Note: the PDK is modified. The flow below ran on IHP SG13G2 with a modified .lib file, in which the cells' delays, pin capacitances and power were randomly rescaled. The results are therefore not those of the original IHP SG13G2. The other PDK files (.lef, .gds, wire RC) are unchanged.

[config.mk]
export PLATFORM = ihp-sg13g2
export DESIGN_NAME = toggle_pulse_gen
export DESIGN_NICKNAME = d
export VERILOG_FILES = /design/src/rtl/toggle_pkg.sv /design/src/rtl/div_phase_counter.sv /design/src/rtl/toggle_pulse_gen.sv
export SDC_FILE = /design/constraint.sdc
export NUM_CORES = 1
export LEC_CHECK = 0
export ABC_AREA = 0
export BUFFER_PORTS_ARGS = -buffer_cell sg13g2_buf_4
export CAP_MARGIN = 25
export CORE_ASPECT_RATIO = 0.75
export CORE_UTILIZATION = 45
export CTS_CLUSTER_DIAMETER = 80
export DETAILED_ROUTE_END_ITERATION = 6
export LIB_FILES = /design/modified/sg13g2_stdcell_typ_1p20V_25C.lib
export PLACE_DENSITY = 0.64
export SYNTH_ARGS = -nofsm -noshare
export SYNTH_HDL_FRONTEND = slang
export SYNTH_HIERARCHICAL = 1
export SYNTH_SLANG_ARGS = --single-unit
[constraint.sdc]
create_clock -name clk -period 1.7 [get_ports clk]
set_input_delay 0.17 -clock clk [delete_from_list [all_inputs] [get_ports clk]]
set_output_delay 0.17 -clock clk [all_outputs]
set_load 0.01 [all_outputs]
[src/rtl/toggle_pkg.sv]
// Shared types, default widths and helpers for the toggle-strobe generator.
package toggle_pkg;

    localparam int DIV_W_DEF = 8;
    localparam int CNT_W_DEF = 8;

    // Burst controller states.
    typedef enum logic [1:0] {
        IDLE = 2'd0,
        RUN  = 2'd1,
        DONE = 2'd2
    } state_t;

    // A divisor of 0 behaves like 1, so a pulse is always reachable.
    function automatic logic [31:0] div_eff(input logic [31:0] div);
        return (div == 32'd0) ? 32'd1 : div;
    endfunction

endpackage

[src/rtl/div_phase_counter.sv]
// Phase counter: counts down the latched divisor and strobes tc_o for one
// cycle on the enabled cycle where the count reaches its terminal value.
// It reloads itself on every terminal count and on an explicit load.
module div_phase_counter #(
    parameter int DIV_W = 8
) (
    input  logic             clk,
    input  logic             rst,
    input  logic             load_i,
    input  logic             en_i,
    input  logic [DIV_W-1:0] div_i,
    output logic             tc_o
);

    localparam logic [DIV_W-1:0] ONE = DIV_W'(1);

    logic [DIV_W-1:0] cnt_q, cnt_d;
    logic [DIV_W-1:0] reload_q, reload_d;

    // Terminal count is only meaningful while the counter is enabled.
    assign tc_o = en_i && (cnt_q == ONE);

    // Next count: load wins, otherwise count down and wrap to the reload value.
    always_comb begin
        cnt_d    = cnt_q;
        reload_d = reload_q;
        if (load_i) begin
            cnt_d    = div_i;
            reload_d = div_i;
        end else if (en_i) begin
            if (cnt_q <= ONE) begin
                cnt_d = reload_q;
            end else begin
                cnt_d = cnt_q - ONE;
            end
        end
    end

    // Counter and reload registers.
    always_ff @(posedge clk) begin
        if (!rst) begin
            cnt_q    <= '0;
            reload_q <= '0;
        end else begin
            cnt_q    <= cnt_d;
            reload_q <= reload_d;
        end
    end

endmodule

[src/rtl/toggle_pulse_gen.sv]
// Toggle-strobe generator: emits one-cycle t pulses every div_eff cycles for a
// finite or continuous burst and tracks the predicted q of the downstream
// T flip-flop. state_o exposes the controller state for in-system debug.
//
// Handshake: start_i/stop_i are level requests sampled on every rising edge;
// a start is accepted only outside RUN with stop_i low, and stop_i always
// takes priority over start_i in the same cycle.
module toggle_pulse_gen
    import toggle_pkg::*;
#(
    parameter int DIV_W = DIV_W_DEF,
    parameter int CNT_W = CNT_W_DEF
) (
    input  logic             clk,
    input  logic             rst,
    input  logic             start_i,
    input  logic             stop_i,
    input  logic [DIV_W-1:0] div_i,
    input  logic [CNT_W-1:0] count_i,
    output logic             t_o,
    output logic             busy_o,
    output logic             done_o,
    output logic [CNT_W-1:0] pulses_sent_o,
    output logic             q_pred_o,
    output state_t           state_o
);

    state_t           state_q, state_d;
    logic [CNT_W-1:0] count_q, count_d;
    logic [CNT_W-1:0] pulses_q, pulses_d;
    logic             q_pred_q, q_pred_d;
    logic             t_q, t_d;

    logic [DIV_W-1:0] div_eff_w;
    logic             accept;
    logic             finished;
    logic             cnt_en;
    logic             pulse;

    assign div_eff_w = DIV_W'(div_eff(32'(div_i)));

    // A new burst is taken only when not running and not being stopped.
    assign accept   = (state_q != RUN) && start_i && !stop_i;
    // Finite burst has emitted its last pulse; hold off further pulses.
    assign finished = (count_q != '0) && (pulses_q == count_q);
    // Pulse phase advances only in an active, unfinished, unstopped burst.
    assign cnt_en   = (state_q == RUN) && !stop_i && !finished;

    div_phase_counter #(
        .DIV_W (DIV_W)
    ) u_phase (
        .clk    (clk),
        .rst    (rst),
        .load_i (accept),
        .en_i   (cnt_en),
        .div_i  (div_eff_w),
        .tc_o   (pulse)
    );

    // Next-state logic for the burst controller.
    always_comb begin
        state_d = state_q;
        unique case (state_q)
            IDLE, DONE: begin
                if (accept) begin
                    state_d = RUN;
                end
            end
            RUN: begin
                if (stop_i) begin
                    state_d = IDLE;
                end else if (finished) begin
                    state_d = DONE;
                end
            end
            default: state_d = IDLE;
        endcase
    end

    // Burst datapath: latch on accept, count and toggle on each emitted pulse.
    always_comb begin
        count_d  = count_q;
        pulses_d = pulses_q;
        q_pred_d = q_pred_q;
        t_d      = pulse;
        if (accept) begin
            count_d  = count_i;
            pulses_d = '0;
        end else if (pulse) begin
            pulses_d = pulses_q + CNT_W'(1);
            q_pred_d = ~q_pred_q;
        end
    end

    // State register.
    always_ff @(posedge clk) begin
        if (!rst) begin
            state_q <= IDLE;
        end else begin
            state_q <= state_d;
        end
    end

    // Datapath and output registers.
    always_ff @(posedge clk) begin
        if (!rst) begin
            count_q  <= '0;
            pulses_q <= '0;
            q_pred_q <= 1'b0;
            t_q      <= 1'b0;
        end else begin
            count_q  <= count_d;
            pulses_q <= pulses_d;
            q_pred_q <= q_pred_d;
            t_q      <= t_d;
        end
    end

    assign t_o           = t_q;
    assign busy_o        = (state_q == RUN);
    assign done_o        = (state_q == DONE);
    assign pulses_sent_o = pulses_q;
    assign q_pred_o      = q_pred_q;
    assign state_o       = state_q;

endmodule

[ihp-sg13g2_excerpts/config.mk]
# Some lines of ihp-sg13g2/config.mk
# A value set with ?= is a default, which the design's own settings replace.
export DONT_USE_CELLS += \
sg13g2_lgcp_1 \
sg13g2_sighold \
sg13g2_slgcp_1 \
sg13g2_dfrbp_2
export IO_PLACER_V ?= Metal2
export IO_PLACER_H ?= Metal3
export CORE_MARGIN ?= 17.5
export PLACE_DENSITY ?= 0.65
export MIN_ROUTING_LAYER    ?= Metal2
export MAX_ROUTING_LAYER    ?= Metal5
[ihp-sg13g2_excerpts/tech.lef]
# Some lines of ihp-sg13g2/lef/sg13g2_tech.lef
LAYER Metal2
  TYPE ROUTING ;
  DIRECTION VERTICAL ;
  PITCH 0.48 ;
  WIDTH 0.20 ;
END Metal2
LAYER Metal3
  TYPE ROUTING ;
  DIRECTION HORIZONTAL ;
  PITCH 0.42 ;
  WIDTH 0.20 ;
END Metal3
LAYER Metal4
  TYPE ROUTING ;
  DIRECTION VERTICAL ;
  PITCH 0.48 ;
  WIDTH 0.20 ;
END Metal4
LAYER Metal5
  TYPE ROUTING ;
  DIRECTION HORIZONTAL ;
  PITCH 0.42 ;
  WIDTH 0.20 ;
END Metal5
# Some lines of ihp-sg13g2/lef/sg13g2_stdcell.lef
SITE CoreSite
  CLASS CORE ;
  SIZE 0.48 BY 3.78 ;
END CoreSite
[ihp-sg13g2_excerpts/setRC.tcl]
# Some lines of ihp-sg13g2/setRC.tcl
# kohm/um and pF/um, for estimates until the routed wires are extracted.
set_layer_rc -layer Metal2 -resistance 2.53519E-03 -capacitance 1.69121E-04
set_layer_rc -layer Metal3 -resistance 1.54329E-03 -capacitance 1.82832E-04
set_layer_rc -layer Metal4 -resistance 6.31424E-04 -capacitance 1.66454E-04
set_layer_rc -layer Metal5 -resistance 6.84051E-04 -capacitance 8.57431E-05
set_wire_rc -signal -resistance 2.07259E-03 -capacitance 1.73072E-04
set_wire_rc -clock -resistance 2.48603E-03 -capacitance 1.44812E-04
[ihp-sg13g2_excerpts/modified/cells.lib]
/* modified .lib: these are not the original PDK's values */
/* Excerpt of the modified library that the flow read. Cells: for some kinds of gate, the type with
   the most total area after synthesis of the first run. It also covers part of the worst setup path
   after synthesis of the first run. Some of that path's arcs have their delay table, with only the
   index points near the path's slews and loads. Of an arc's conditions, only those that set its
   delay on the path are kept. Further tables are examples, with their first few index points only.
   Other cells, attributes and tables are omitted. */
/* /design/modified/sg13g2_stdcell_typ_1p20V_25C.lib (modified) */
library (sg13g2_stdcell_typ_1p20V_25C) {
  delay_model : table_lookup;
  capacitive_load_unit (1,pf);
  leakage_power_unit : "1pW";
  time_unit : "1ns";
  voltage_unit : "1V";
  nom_voltage : 1.2;
  power_lut_template (POWER_7x7ds1) {
    variable_1 : input_transition_time;
    variable_2 : total_output_net_capacitance;
  }
  lu_table_template (TIMING_DELAY_7x7ds1) {
    variable_1 : input_net_transition;
    variable_2 : total_output_net_capacitance;
  }
  power_lut_template (passive_POWER_7x1ds1) {
    variable_1 : input_transition_time;
  }
  cell (sg13g2_a21oi_1) {
    area : 9.072;
    cell_leakage_power : 128.214;
    pin (Y) {
      direction : "output";
      function : "!((A1*A2)+B1)";
      max_capacitance : 0.3;
      timing () {
        related_pin : "A1";
        timing_sense : negative_unate;
        timing_type : combinational;
        cell_rise (TIMING_DELAY_7x7ds1) {
          index_1 ("0.0186, 0.0966, 0.174");
          index_2 ("0.001, 0.0234, 0.039");
          values ( \
            "0.0389355, 0.148323, 0.223051", \
            "0.0602977, 0.175264, 0.250344", \
            "0.0719914, 0.197915, 0.27395" \
          );
        }
      }
      internal_power () {
        related_pin : "B1";
        rise_power (POWER_7x7ds1) {
          index_1 ("0.0186, 0.0966");
          index_2 ("0.001, 0.0234");
          values ( \
            "0.00231502, 0.00277691", \
            "0.00225366, 0.00252001" \
          );
        }
      }
    }
    pin (A1) {
      direction : "input";
      capacitance : 0.00265225;
    }
    pin (A2) {
      direction : "input";
      capacitance : 0.00268355;
    }
    pin (B1) {
      direction : "input";
      capacitance : 0.0025329;
    }
  }
  cell (sg13g2_and2_1) {
    area : 9.072;
    cell_leakage_power : 114.216;
    pin (X) {
      direction : "output";
      function : "(A*B)";
      max_capacitance : 0.3;
    }
    pin (A) {
      direction : "input";
      capacitance : 0.00193235;
    }
    pin (B) {
      direction : "input";
      capacitance : 0.00192745;
    }
  }
  cell (sg13g2_and4_1) {
    area : 14.5152;
    pin (X) {
      direction : "output";
      function : "(A*B*C*D)";
      max_capacitance : 0.3;
      timing () {
        related_pin : "B";
        timing_sense : positive_unate;
        timing_type : combinational;
        cell_rise (TIMING_DELAY_7x7ds1) {
          index_1 ("0.0966, 0.174");
          index_2 ("0.001, 0.0234");
          values ( \
            "0.10208, 0.156354", \
            "0.117364, 0.172588" \
          );
        }
      }
    }
    pin (A) {
      direction : "input";
      capacitance : 0.00180103;
    }
    pin (B) {
      direction : "input";
      capacitance : 0.0018968;
    }
    pin (C) {
      direction : "input";
      capacitance : 0.0018933;
    }
    pin (D) {
      direction : "input";
      capacitance : 0.00189935;
    }
  }
  cell (sg13g2_buf_1) {
    area : 7.2576;
    cell_leakage_power : 119.142;
    pin (X) {
      direction : "output";
      function : "A";
      max_capacitance : 0.3;
    }
    pin (A) {
      direction : "input";
      capacitance : 0.00208232;
    }
  }
  cell (sg13g2_buf_2) {
    area : 9.072;
    pin (X) {
      direction : "output";
      function : "A";
      max_capacitance : 0.6;
      timing () {
        related_pin : "A";
        timing_sense : positive_unate;
        timing_type : combinational;
        cell_rise (TIMING_DELAY_7x7ds1) {
          index_1 ("0.0186, 0.0966");
          index_2 ("0.001, 0.0468, 0.078");
          values ( \
            "0.0370051, 0.0832933, 0.112178", \
            "0.0617155, 0.108717, 0.13757" \
          );
        }
      }
    }
    pin (A) {
      direction : "input";
      capacitance : 0.00240972;
    }
  }
  cell (sg13g2_dfrbpq_1) {
    area : 48.9888;
    cell_leakage_power : 418.623;
    pin (Q) {
      direction : "output";
      function : "IQ";
      max_capacitance : 0.3;
      timing () {
        related_pin : "CLK";
        timing_sense : non_unate;
        timing_type : rising_edge;
        cell_rise (TIMING_DELAY_7x7ds1) {
          index_1 ("0.0186, 0.0966, 0.174");
          index_2 ("0.001, 0.0234");
          values ( \
            "0.131302, 0.186107", \
            "0.162862, 0.21815", \
            "0.184424, 0.23961" \
          );
        }
      }
    }
    pin (CLK) {
      direction : "input";
      capacitance : 0.00210496;
      internal_power () {
        rise_power (passive_POWER_7x1ds1) {
          index_1 ("0.0186, 0.0966, 0.174");
          values ( \
            "0.0142504, 0.013752, 0.0137861" \
          );
        }
      }
    }
    pin (D) {
      direction : "input";
      capacitance : 0.00107891;
    }
    pin (RESET_B) {
      direction : "input";
      capacitance : 0.00386586;
    }
    ff (IQ,IQN) {
      clear : "RESET_B'";
      clocked_on : "CLK";
      next_state : "D";
    }
  }
  cell (sg13g2_inv_1) {
    area : 5.4432;
    cell_leakage_power : 90.0946;
    pin (Y) {
      direction : "output";
      function : "!(A)";
      max_capacitance : 0.3;
      timing () {
        related_pin : "A";
        timing_sense : negative_unate;
        timing_type : combinational;
        cell_rise (TIMING_DELAY_7x7ds1) {
          index_1 ("0.0186, 0.0966, 0.174");
          index_2 ("0.001, 0.0234, 0.039");
          values ( \
            "0.0131614, 0.054334, 0.0820077", \
            "0.0254934, 0.0815226, 0.110299", \
            "0.031654, 0.103059, 0.135192" \
          );
        }
      }
    }
    pin (A) {
      direction : "input";
      capacitance : 0.00252336;
    }
  }
  cell (sg13g2_mux2_1) {
    area : 18.144;
    cell_leakage_power : 278.363;
    pin (X) {
      direction : "output";
      function : "(!S*A0)+(S*A1)";
      max_capacitance : 0.3;
      timing () {
        related_pin : "A0";
        timing_sense : positive_unate;
        timing_type : combinational;
        cell_rise (TIMING_DELAY_7x7ds1) {
          index_1 ("0.0186, 0.0966, 0.174");
          index_2 ("0.001, 0.0234");
          values ( \
            "0.0653205, 0.123709", \
            "0.0946831, 0.153347", \
            "0.114664, 0.174066" \
          );
        }
      }
    }
    pin (A0) {
      direction : "input";
      capacitance : 0.0020298;
    }
    pin (A1) {
      direction : "input";
      capacitance : 0.00210577;
    }
    pin (S) {
      direction : "input";
      capacitance : 0.00368673;
    }
  }
  cell (sg13g2_nand2_1) {
    area : 7.2576;
    cell_leakage_power : 71.4961;
    pin (Y) {
      direction : "output";
      function : "!(A*B)";
      max_capacitance : 0.3;
    }
    pin (A) {
      direction : "input";
      capacitance : 0.00230874;
    }
    pin (B) {
      direction : "input";
      capacitance : 0.0023825;
    }
  }
  cell (sg13g2_nand3_1) {
    area : 9.072;
    pin (Y) {
      direction : "output";
      function : "!(A*B*C)";
      max_capacitance : 0.3;
      timing () {
        related_pin : "A";
        timing_sense : negative_unate;
        timing_type : combinational;
        cell_fall (TIMING_DELAY_7x7ds1) {
          index_1 ("0.0186, 0.0966, 0.174");
          index_2 ("0.001, 0.0234");
          values ( \
            "0.0509583, 0.209082", \
            "0.0805279, 0.251814", \
            "0.0993345, 0.292702" \
          );
        }
      }
    }
    pin (A) {
      direction : "input";
      capacitance : 0.00230382;
    }
    pin (B) {
      direction : "input";
      capacitance : 0.00240759;
    }
    pin (C) {
      direction : "input";
      capacitance : 0.00238334;
    }
  }
  cell (sg13g2_nor2_1) {
    area : 7.2576;
    cell_leakage_power : 105.313;
    pin (Y) {
      direction : "output";
      function : "!(A+B)";
      max_capacitance : 0.3;
      timing () {
        related_pin : "B";
        timing_sense : negative_unate;
        timing_type : combinational;
        cell_rise (TIMING_DELAY_7x7ds1) {
          index_1 ("0.0186, 0.0966, 0.174");
          index_2 ("0.001, 0.0234, 0.039");
          values ( \
            "0.0361526, 0.171242, 0.263137", \
            "0.0594847, 0.207252, 0.299249", \
            "0.0720877, 0.241178, 0.334488" \
          );
        }
      }
    }
    pin (A) {
      direction : "input";
      capacitance : 0.00228051;
    }
    pin (B) {
      direction : "input";
      capacitance : 0.00218929;
    }
  }
  cell (sg13g2_o21ai_1) {
    area : 9.072;
    cell_leakage_power : 116.509;
    pin (Y) {
      direction : "output";
      function : "!((A1+A2)*B1)";
      max_capacitance : 0.3;
      timing () {
        related_pin : "A1";
        timing_sense : negative_unate;
        timing_type : combinational;
        cell_rise (TIMING_DELAY_7x7ds1) {
          index_1 ("0.0186, 0.0966");
          index_2 ("0.001, 0.0234");
          values ( \
            "0.0454522, 0.152066", \
            "0.0648368, 0.174102" \
          );
        }
      }
    }
    pin (A1) {
      direction : "input";
      capacitance : 0.00273096;
    }
    pin (A2) {
      direction : "input";
      capacitance : 0.00270589;
    }
    pin (B1) {
      direction : "input";
      capacitance : 0.0025998;
    }
  }
  cell (sg13g2_or2_1) {
    area : 9.072;
    cell_leakage_power : 106.852;
    pin (X) {
      direction : "output";
      function : "(A+B)";
      max_capacitance : 0.3;
      timing () {
        related_pin : "A";
        timing_sense : positive_unate;
        timing_type : combinational;
        cell_rise (TIMING_DELAY_7x7ds1) {
          index_1 ("0.0186, 0.0966, 0.174");
          index_2 ("0.001, 0.0234, 0.039");
          values ( \
            "0.0411477, 0.0893089, 0.121015", \
            "0.0682772, 0.11682, 0.148565", \
            "0.0857728, 0.134951, 0.166666" \
          );
        }
      }
    }
    pin (A) {
      direction : "input";
      capacitance : 0.00195031;
    }
    pin (B) {
      direction : "input";
      capacitance : 0.00181472;
    }
  }
  cell (sg13g2_tiehi) {
    area : 7.2576;
    cell_leakage_power : 42.9689;
    pin (L_HI) {
      direction : "output";
      function : "1";
    }
  }
  cell (sg13g2_xor2_1) {
    area : 14.5152;
    cell_leakage_power : 146.005;
    pin (X) {
      direction : "output";
      function : "(A^B)";
      max_capacitance : 0.3;
      timing () {
        related_pin : "B";
        timing_sense : positive_unate;
        timing_type : combinational;
        when : "!A";
        cell_fall (TIMING_DELAY_7x7ds1) {
          index_1 ("0.0966, 0.174");
          index_2 ("0.001, 0.0234, 0.039");
          values ( \
            "0.123396, 0.191987, 0.231029", \
            "0.146776, 0.217094, 0.256603" \
          );
        }
      }
      internal_power () {
        related_pin : "B";
        rise_power (POWER_7x7ds1) {
          index_1 ("0.0186, 0.0966, 0.174");
          index_2 ("0.001, 0.0234");
          values ( \
            "0.00712469, 0.00670488", \
            "0.00642598, 0.00637032", \
            "0.00626992, 0.00629116" \
          );
        }
      }
    }
    pin (A) {
      direction : "input";
      capacitance : 0.00580272;
    }
    pin (B) {
      direction : "input";
      capacitance : 0.00518697;
    }
  }
}
# results with the modified .lib
Use of the excerpt's cells after synthesis of the first run
Instances and area: dfrbpq_1 (number 36, area of all instances 1763.6 um^2); xor2_1 (number 16, area of all instances 232.2 um^2); a21oi_1 (number 21, area of all instances 190.5 um^2); nand2_1 (number 21, area of all instances 152.4 um^2); mux2_1 (number 8, area of all instances 145.2 um^2); and2_1 (number 13, area of all instances 117.9 um^2); nor2_1 (number 15, area of all instances 108.9 um^2); o21ai_1 (number 9, area of all instances 81.6 um^2); nand3_1 (number 7, area of all instances 63.5 um^2); inv_1 (number 10, area of all instances 54.4 um^2); buf_1 (number 7, area of all instances 50.8 um^2); and4_1 (number 2, area of all instances 29.0 um^2); buf_2 (number 2, area of all instances 18.1 um^2); or2_1 (number 2, area of all instances 18.1 um^2); tiehi (number 2, area of all instances 14.5 um^2); other types (15) (number 46, area of all instances 567.8 um^2); total (number 217, area of all instances 3608.8 um^2).

Slew, load and delay along the worst setup path after synthesis of the first run
No wires, ideal clock.

Path type: flip-flop to flip-flop. Launch clock arrival: 0.0000 ns.

Arcs: dfrbpq_1 (pins CLK to Q, transitions rise to rise, slew at the input 0.0000 ns, load capacitance 0.0185 pF, arc delay 0.1665 ns, arrival at the output 0.1665 ns); nor2b_2 (pins B_N to Y, transitions rise to rise, slew at the input 0.0708 ns, load capacitance 0.0165 pF, arc delay 0.1528 ns, arrival at the output 0.3193 ns); nor2b_1 (pins B_N to Y, transitions rise to rise, slew at the input 0.0907 ns, load capacitance 0.0073 pF, arc delay 0.1425 ns, arrival at the output 0.4618 ns); and2_1 (pins B to X, transitions rise to rise, slew at the input 0.0803 ns, load capacitance 0.0215 pF, arc delay 0.1033 ns, arrival at the output 0.5651 ns); nand3_1 (pins A to Y, transitions rise to fall, slew at the input 0.0639 ns, load capacitance 0.0048 pF, arc delay 0.0962 ns, arrival at the output 0.6612 ns); nor2_1 (pins B to Y, transitions fall to rise, slew at the input 0.1113 ns, load capacitance 0.0167 pF, arc delay 0.1680 ns, arrival at the output 0.8292 ns); and4_1 (pins B to X, transitions rise to rise, slew at the input 0.1652 ns, load capacitance 0.0024 pF, arc delay 0.1192 ns, arrival at the output 0.9484 ns); buf_2 (pins A to X, transitions rise to rise, slew at the input 0.0253 ns, load capacitance 0.0151 pF, arc delay 0.0534 ns, arrival at the output 1.0019 ns); nand4_1 (pins C to Y, transitions rise to fall, slew at the input 0.0281 ns, load capacitance 0.0051 pF, arc delay 0.1334 ns, arrival at the output 1.1353 ns); xor2_1 (pins B to X, transitions fall to fall, slew at the input 0.1196 ns, load capacitance 0.0021 pF, arc delay 0.1338 ns, arrival at the output 1.2692 ns); nor2_1 (pins B to Y, transitions fall to rise, slew at the input 0.0573 ns, load capacitance 0.0011 pF, arc delay 0.0482 ns, arrival at the output 1.3173 ns).

Arrival time: 1.3173 ns. Data required time: 1.5982 ns. Setup slack: 0.2809 ns.

# results with the modified .lib
==> key figures, run 1 <==
Timing
  – Worst Max-Slew Pin Slew: 0.182 ns
  – Final setup fails: 0
  – Max-Slew Margin vs Limit: 92.7%
  – Post-Route Setup TNS: 0 ns
  – RSZ-0062 raised after global routing: false
  – Max-fanout violation count: 0
  – Final Max Tran Viols: 0
  – Clock Skew: 0.00344 ns
  – Final Hold Viols: 0
  – Final period util: 84.0%
  – Peak Freq: 700 MHz
  – Minimum clock period: 1.43 ns

Clocking
  – CTS tree: done
  – Bufs on Longest Clock Path: 2
  – CTS Buf Count: 9
  – Post-CTS Setup Inserts: 0
  – Clk pin slew, worst setup/hold paths: 0.03 ns
  – Post-CTS Resized: 0
  – Clock Latency Late Sink: 0.14 ns
  – Root Driver: buf_4
  – CTS Hold Bufs: 0
  – H-Tree Depth: 3
  – Clock sink total: 36

Critical path
  – R2R cell count: 9
  – Crit path capture: pulses_sent_o[6]
  – CP endpoint kind: flip-flop
  – Crit path launch: state_o[0]
  – Critical path fanouts, max: 5
  – Reg2Reg Setup Slack: 0.27 ns
  – Critical path cell sequence: nor2b_2 -> nor2b_1 -> and2_1 -> nand3_1 -> nor2_1 -> and4_1 -> nand3_1 -> xor2_1 -> nor2_1
  – Reg-to-reg startpoint: state_o[0]
  – Worst EP required: 1.73 ns
  – Crit-path slowest cell: nor2b_1
  – RR Endpoint: pulses_sent_o[6]
  – Slowest Stage Delay on Critical Path: 0.19 ns
  – Crit path launch type: flip-flop
  – Worst setup path class: reg -> reg
  – CP arrival: 1.46 ns

Synth
  – Post-synthesis compound-gate area fraction: 11.6%
  – Syn Area/Cell: 16.6 sq um
  – Synthesized flop and latch total: 36
  – Synthesis Warnings: 4
  – Cell Area, Synth: 3610 sq um
  – Post-synthesis mux area share: 5.13%
  – Register area share after synthesis: 48.9%
  – Ys flop type: dfrbpq_1
  – Library cells used by synthesis: 30
  – Syn Inst Count: 217
  – Simple-gate area share of the yosys netlist: 23.3%
  – Largest family of logic cells by synthesized area: simple AND/OR/NAND/NOR gates
  – XOR/XNOR Fraction of Synth Area: 7.24%

Floorplan
  – Core area: 7770 sq um
  – Initial Util: 46.5%
  – Die height: 113 microns
  – Row count: 20
  – Width of the die: 138 microns
  – Die area: 15600 sq um
  – Tap cells: 0
  – Io pins: 34

Outcome
  – Status: complete, no violations

Cells and area
  – Layout area overhead: 25.4%
  – Diode count: 0
  – Fin nets: 320
  – Layout cell share with drive strength beyond 1: 16.2%

Power and ir drop
  – P_leak: 0.176 uW
  – Power Total: 2260 uW
  – Pwr Density: 498 nW/um^2
  – VDD IR-drop max: 0.00402 V

Route
  – Via-to-Cell Ratio: 5.55
  – Via count: 1675
  – DRC Markers: 0
  – Routed WL: 6910 microns
  – Wire per inst: 22.9 microns
  – Starting DRC count in detailed routing: 57
  – First-pass iteration count of the detailed router: 4
  – Post-DRT Antenna Nets: 0

Placement
  – DP Wirelength: 5470 microns
  – Number of buffers added on ports: 33
  – RD Place Congestion: 0.476

GRT
  – Overflow after GRT: 0
  – Tot GR Track Use: 6.51%
  – Number of global-route vias before repair: 1828
  – Largest net degree at the start of global routing: 9
  – Initial antenna violation count: 0
  – Global-route wire length before repair: 11000 microns

Hold path
  – Hold Path Class: in -> reg

Flow run
  – Max cap viols: 0
==> report_power, final <==
group	total, uW	switching (uW)	internal, uW
Combinational	237	99.1	138
Sequential	1560	22.6	1540
Clock	458	173	284
Total	2260	295	1960
==> layout make-up <==
type	instances	area, sq um
multi-input combinational	160	1710
inverter	10	54.4
timing repair buffer	47	581
sequential	36	1760
clock buffer	13	160
tie	36	261
fill	445	3240
==> registers in the layout (all words and copies together) (netlist names) <==
| name | count |
|---|---|
| u_phase/reload_q | 8 |
| pulses_sent_o | 8 |
| state_o | 2 |
| count_q | 8 |
| q_pred_o | 1 |
| t_o | 1 |
| u_phase/cnt_q | 8 |
==> cell families after synthesis <==
kind of cell           after synthesis
AND/OR/NAND/NOR                     91
multiplexers                        10
flip-flops                          36
buffers and inverters               19
AO/OA/AOI/OAI                       41
other                                2
XOR/XNOR                            18
==> cell usage in the layout, fill, tap and decap left out, drive strengths merged <==
cell and n:
buf 60, dfrbpq 36, tiehi 36, nand2 22, a21oi 21, xor2 16, nor2 15, and2 13
inv 10, mux2 10, o21ai 9, nor4 8, nor3 7, nand3 7, a221oi 6, nor2b 6
nand4 5, a21o 3, a22oi 2, nand2b 2, or2 2, and4 2, xnor2 2, nand3b 1
or4 1
==> metal layers <==
layer / part of all wire (%) / routed length (microns) / track usage, %
Metal4: 1.0 / 72 / 0
Metal5: 0 / 0 / 0
Metal3: 51 / 3540 / 11.7
Metal2: 48 / 3300 / 14.7
==> worst max-delay path, delay by kind of cell, from the launching register on <==
family        cells  cell delay (ns)
simple gates      8             1.00
flops             1             0.18
xor+xnor          1             0.15
==> Yosys cell counts, types with 3 or more instances <==
library cell,instances,area [sq um]
nand4_1,5,54.4
nor4_2,3,65.3
dfrbpq_1,36,1760
buf_1,7,50.8
inv_1,10,54.4
nor3_1,7,63.5
nand2_1,21,152
nor4_1,5,54.4
nor2_1,15,109
and2_1,13,118
a21oi_1,21,191
a21o_1,3,38.1
o21ai_1,9,81.6
nor2b_1,5,45.4
nand3_1,7,63.5
xor2_1,16,232
mux2_1,8,145
a221oi_1,6,87.1
==> metrics by stage <==
step	instances	hold WS (ns)	utilization [%]	cell area (sq um)	setup WS, ns
after floorplan	251	0.234	-	3860	0.281
after global placement	289	0.252	56.2	4370	0.325
after detailed placement	289	0.249	56.2	4370	0.320
after CTS	302	0.145	58.3	4530	0.259
after global routing	302	0.140	58.3	4530	0.110
final	302	0.154	58.3	4530	0.272
==> how the worst min path moves through the flow <==
stage	depth (start not counted)	from	slack, ns	to
after floorplan	2	rst	0.23	state_o[1]
after global placement	2	u_phase/reload_q[2]	0.25	u_phase/reload_q[2]
after detailed placement	2	u_phase/reload_q[2]	0.25	u_phase/reload_q[2]
after CTS	3	rst	0.15	u_phase/cnt_q[2]
after global routing	3	rst	0.14	u_phase/cnt_q[2]
final	3	rst	0.15	u_phase/cnt_q[2]
Power figures use the tool's default switching activity.
==> run 2, diff against run 1 <==
- PLACE_DENSITY: 0.64 -> 0.66
- clock period: 1.7 -> 1.3 ns (I/O delays scaled with it)
# results with the modified .lib
==> key figures, run 2 (synthesis results as in run 1) <==
Outcome
  – Status: complete, but fails checks
  – Failing checks: negative setup slack

Clocking
  – Clock Latency Late Sink: 0.14 ns
  – H-Tree Depth: 3
  – CTS tree: done
  – Root Driver: buf_4
  – CTS Hold Bufs: 0
  – Bufs on Longest Clock Path: 2
  – Clock sink total: 36
  – Clk pin slew, worst setup/hold paths: 0.02 ns
  – CTS Buf Count: 9

Critical path
  – Crit path launch type: flip-flop
  – Reg-to-reg startpoint: count_q[0]
  – Crit path max-delay family: simple AND/OR/NAND/NOR gates
  – Worst setup path class: reg -> reg
  – Worst EP required: 1.33 ns
  – Crit path top cell by count: nand3_1
  – CP endpoint kind: flip-flop
  – Critical path fanouts, max: 4
  – Critical Path Stages: 11
  – RR Endpoint: pulses_sent_o[5]
  – Worst Path Buf+Inv: 1
  – R2R cell count: 11
  – Slowest Stage Delay on Critical Path: 0.17 ns
  – Reg2Reg Setup Slack: -0.003 ns
  – Critical path cell sequence: nor4_2 -> a22oi_1 -> nand3_1 -> and2_2 -> nand3_1 -> nor2_2 -> and4_2 -> buf_1 -> nand3_1 -> xor2_1 -> nor2_1
  – CP arrival: 1.34 ns
  – Crit-path slowest cell: dfrbpq_1

Cells and area
  – Fill cells: 411
  – Fin nets: 343
  – Layout area overhead: 31.9%
  – Sequential Area: 1770 sq um
  – Cell Count, Final, Fillers Out: 328
  – Layout cell share with drive strength beyond 1: 18.6%
  – Footprint of the multi-input gates: 1740 sq um
  – Diode count: 0
  – Most frequent cells in the layout: buf_4 (42), buf_1 (42), tiehi (36), dfrbpq_1 (32)
  – Post-Layout Inst Area: 4760 sq um

Timing
  – Max-Slew Margin vs Limit: 90.7%
  – Final WS setup: -0.00281 ns
  – Final Hold Viols: 0
  – Final Max Tran Viols: 0
  – Clock Skew: 0.00467 ns
  – Max-fanout violation count: 0
  – Worst Max-Slew Pin Slew: 0.234 ns
  – Final period util: 100%
  – Final setup fails: 1
  – Peak Freq: 768 MHz
  – RSZ-0062 raised after global routing: true
  – Minimum clock period: 1.30 ns
  – Post-Route Setup TNS: -0.00281 ns

Floorplan
  – Io pins: 34
  – Width of the die: 138 microns
  – Tap cells: 0
  – Initial Util: 46.5%
  – Core area: 7770 sq um
  – Row count: 20
  – Die area: 15600 sq um
  – Die height: 113 microns

GRT
  – Number of global-route vias before repair: 1920
  – Tot GR Track Use: 6.46%
  – Global-route wire length before repair: 11100 microns
  – Initial antenna violation count: 0
  – Overflow after GRT: 0
  – Largest net degree at the start of global routing: 9

Route
  – Wire per inst: 21.2 microns
  – Starting DRC count in detailed routing: 90
  – Metal4 WL: 103 microns
  – First-pass iteration count of the detailed router: 4
  – Metal3 WL: 3540 microns
  – Via count: 1775
  – Metal2 wire length: 3320 microns
  – DRC Markers: 0
  – Post-DRT Antenna Nets: 0
  – Via-to-Cell Ratio: 5.41
  – Routed WL: 6960 microns

Power and ir drop
  – VDD IR-drop max: 0.00487 V
  – Pwr Density: 633 nW/um^2
  – Power Total: 3010 uW
  – P_leak: 0.172 uW

Hold path
  – Hold Path Class: in -> reg
  – Hold Path Depth: 3
  – Hold Path Origin: rst
  – Sink of the worst hold path: u_phase/cnt_q[2]

Placement
  – Number of buffers added on ports: 33
  – Placed instance count: 307
  – Setup Slack @ Placement: 0.00220 ns
  – DP Wirelength: 5460 microns
  – Dpl cell area: 4510 sq um
  – RD Place Congestion: 0.482

Flow run
  – Max cap viols: 0
==> run 2: worst max path at each step <==
| stage | to | from |
|---|---|---|
| floorplan | pulses_sent_o[7] | state_o[0] |
| CTS | pulses_sent_o[4] | count_q[7] |
| global placement | pulses_sent_o[7] | count_q[1] |
| finish | pulses_sent_o[5] | count_q[0] |
| global route | pulses_sent_o[5] | count_q[0] |
| detailed placement | pulses_sent_o[7] | count_q[7] |
==> run 2: through the flow <==
stage          util, %  hold slack [ns]
2_1_floorplan        -            0.194
3_3_place_gp      58.1            0.251
3_5_place_dp      58.1            0.256
4_1_cts           60.4            0.108
5_1_grt           61.3            0.105
6_report          61.3            0.119
==> run 2: what timing repair did <==
item,4_1_cts,5_1_grt
setup buffers,0,5
pin swaps,1,12
gates resized for setup,0,7
setup endpoints to repair,1,8
==> run 2: where the power goes <==
group	switching (uW)	internal, uW
Combinational	139	200
Sequential	24.9	2010
Clock	230	406
==> run 2: final cells by class <==
| cell class | count | area share [%] |
|---|---|---|
| multi-input cells | 160 | 36.6 |
| tie cells | 36 | 5.49 |
| clock buffers | 16 | 3.81 |
| repair buffers | 70 | 15.8 |
| inverters | 10 | 1.14 |
| flip-flops and latches | 36 | 37.2 |
==> run 2: worst register-to-register path, delay by kind of cell (launching register included) <==
family                 cells  stage delay [ns]
AO/OA/AOI/OAI              1             0.09
buffers and inverters      1             0.06
AND/OR/NAND/NOR            8             0.75
XOR/XNOR                   1             0.14
flip-flops                 1             0.17
==> run 2: layer usage <==
metal   GRT usage, %  share of wire, %
Metal4             0               1.5
Metal2          14.2                48
Metal5             0                 0
Metal3          11.9                51
==> run 3, diff against run 2 <==
- CELL_PAD_IN_SITES_DETAIL_PLACEMENT: unset -> 1
- CELL_PAD_IN_SITES_GLOBAL_PLACEMENT: unset -> 2
- CORE_UTILIZATION: 45 -> 34
- PLACE_DENSITY: 0.66 -> 0.74
# results with the modified .lib
==> key figures, run 3 (synthesis results as in run 1) <==
Critical path
  – Worst Path Buf+Inv: 2
  – CP arrival: 1.31 ns
  – Critical path fanouts, max: 4
  – Critical Path Stages: 12
  – Crit path max-delay family: simple AND/OR/NAND/NOR gates
  – Slowest Stage Delay on Critical Path: 0.16 ns
  – Worst EP required: 1.33 ns
  – Crit-path slowest cell: dfrbpq_2
  – CP endpoint kind: flip-flop
  – Crit path top cell by count: nand3_1
  – Reg-to-reg startpoint: count_q[2]
  – R2R cell count: 12
  – RR Endpoint: pulses_sent_o[5]
  – Critical path cell sequence: buf_2 -> xor2_1 -> nor4_2 -> nand3_1 -> and2_2 -> nand3_1 -> nor2_2 -> and4_1 -> buf_8 -> nand3_1 -> xor2_1 -> nor2_1
  – Reg2Reg Setup Slack: 0.02 ns
  – Crit path launch type: flip-flop
  – Worst setup path class: reg -> reg

Placement
  – RD Place Congestion: 0.478
  – DP Wirelength: 6110 microns
  – Number of buffers added on ports: 33
  – Setup Slack @ Placement: -0.0339 ns

Clocking
  – Root Driver: buf_4
  – CTS tree: done
  – CTS Hold Bufs: 0
  – Clk pin slew, worst setup/hold paths: 0.02 ns
  – H-Tree Depth: 3
  – Clock sink total: 36
  – CTS Buf Count: 9
  – Clock Latency Late Sink: 0.14 ns
  – Bufs on Longest Clock Path: 2

GRT
  – Number of global-route vias before repair: 2009
  – Tot GR Track Use: 5.74%
  – Metal4 usage: 0%
  – Metal2 GRT Util: 12.1%
  – Initial antenna violation count: 0
  – Metal3 Track Usage GR: 10.9%
  – Overflow after GRT: 0
  – Largest net degree at the start of global routing: 9
  – Global-route wire length before repair: 12200 microns
  – Global routing's busiest layer: Metal2

Hold path
  – Hold Path Depth: 3
  – Sink of the worst hold path: state_o[1]
  – Hold Path Origin: rst
  – Hold Path Class: in -> reg

Cells and area
  – Diode count: 0
  – Layout area overhead: 31.5%
  – Most frequent cells in the layout: buf_4 (42), buf_1 (36), tiehi (36), dfrbpq_1 (33)
  – Sequential Area: 1770 sq um
  – Footprint of the multi-input gates: 1740 sq um
  – Layout cell share with drive strength beyond 1: 19.1%
  – Fill cells: 713
  – Most common cell after layout, fill and taps aside: buf_4
  – Fin nets: 340

Route
  – Via count: 1746
  – Metal4 WL: 27 microns
  – Via-to-Cell Ratio: 5.39
  – Metal3 WL: 3960 microns
  – Metal2 wire length: 3630 microns
  – DRC Markers: 0
  – Starting DRC count in detailed routing: 80
  – Post-DRT Antenna Nets: 0
  – First-pass iteration count of the detailed router: 4
  – Routed WL: 7620 microns
  – Wire per inst: 23.5 microns

Timing
  – Minimum clock period: 1.28 ns
  – Max-fanout violation count: 0
  – Fin Hold WS: 0.115 ns
  – RSZ-0062 raised after global routing: true
  – Max-Slew Margin vs Limit: 89.3%
  – Final period util: 98.6%
  – Worst Max-Slew Pin Slew: 0.269 ns
  – Final Hold Viols: 0
  – Final WS setup: 0.0178 ns
  – Clock Skew: 0.00493 ns
  – Peak Freq: 780 MHz
  – Final setup fails: 0
  – Final Max Tran Viols: 0

Floorplan
  – Tap cells: 0
  – Die height: 124 microns
  – Width of the die: 154 microns
  – Initial Util: 35.0%
  – Core area: 10300 sq um
  – Io pins: 34
  – Row count: 23
  – Die area: 19100 sq um

Flow run
  – Max cap viols: 0

Power and ir drop
  – Clk network pwr share: 21.1%
  – Gate power share: 11.3%
  – Seq pwr share: 67.6%
  – Switching share of power: 13.5%
  – Int Power: 2610 uW
  – P_leak: 0.268 uW
  – VDD IR-drop max: 0.00525 V
  – Pwr Density: 634 nW/um^2
  – P_sw: 405 uW

Outcome
  – Status: complete, no violations
## run 3: per-layer routing
metal / part of all wire, % / vias up
Metal1: - / 961
Metal2: 48 / 780
Metal3: 52 / 5
Metal4: 0.35 / 0
Metal5: 0 / -
## run 3: worst min-delay path: stages
cell and delay, ns:
buf_4 0.05, inv_1 0.02, a21oi_1 0.02
## run 3: per-stage QoR
stage	setup TNS (ns)	cells	utilization [%]	power (uW)	cell area [sq um]
after floorplan	-0.0230	251	-	2250	3870
after global placement	0	307	43.8	2380	4510
after detailed placement	-0.0502	307	43.8	2380	4510
after CTS	0	323	45.6	3030	4700
after global routing	-0.320	324	46.0	3130	4750
final	0	324	46.0	3010	4750
## run 3: how the worst max path moves through the flow
| stage | start | slack (ns) | endpoint |
|---|---|---|---|
| final | count_q[2] | 0.02 | pulses_sent_o[5] |
| after global placement | count_q[2] | 0.02 | pulses_sent_o[7] |
| after global routing | count_q[1] | -0.10 | pulses_sent_o[5] |
| after CTS | count_q[5] | 0.005 | pulses_sent_o[5] |
| after detailed placement | count_q[7] | -0.03 | pulses_sent_o[5] |
| after floorplan | state_o[0] | -0.02 | pulses_sent_o[7] |
## run 3: power by group through the flow
stage	clock network [uW]	registers, uW	logic (uW)
finish	636	2040	340
global route	711	2040	377
CTS	657	2030	336
detailed placement	0	2050	332
global placement	0	2050	335
floorplan	0	2040	210
## run 3: cell type report
type                            instances  area share (%)
Sequential cell                        36            37.3
Multi-Input combinational cell        160            36.6
Timing Repair Buffer                   67            15.7
Tie cell                               36            5.50
Clock buffer                           15            3.67
Inverter                               10            1.19
## run 3: timing repair
action,4_1_cts,5_1_grt
endpoints found under the setup margin,3,8
resized for setup,1,7
setup buffers,1,2
pin swaps,3,8
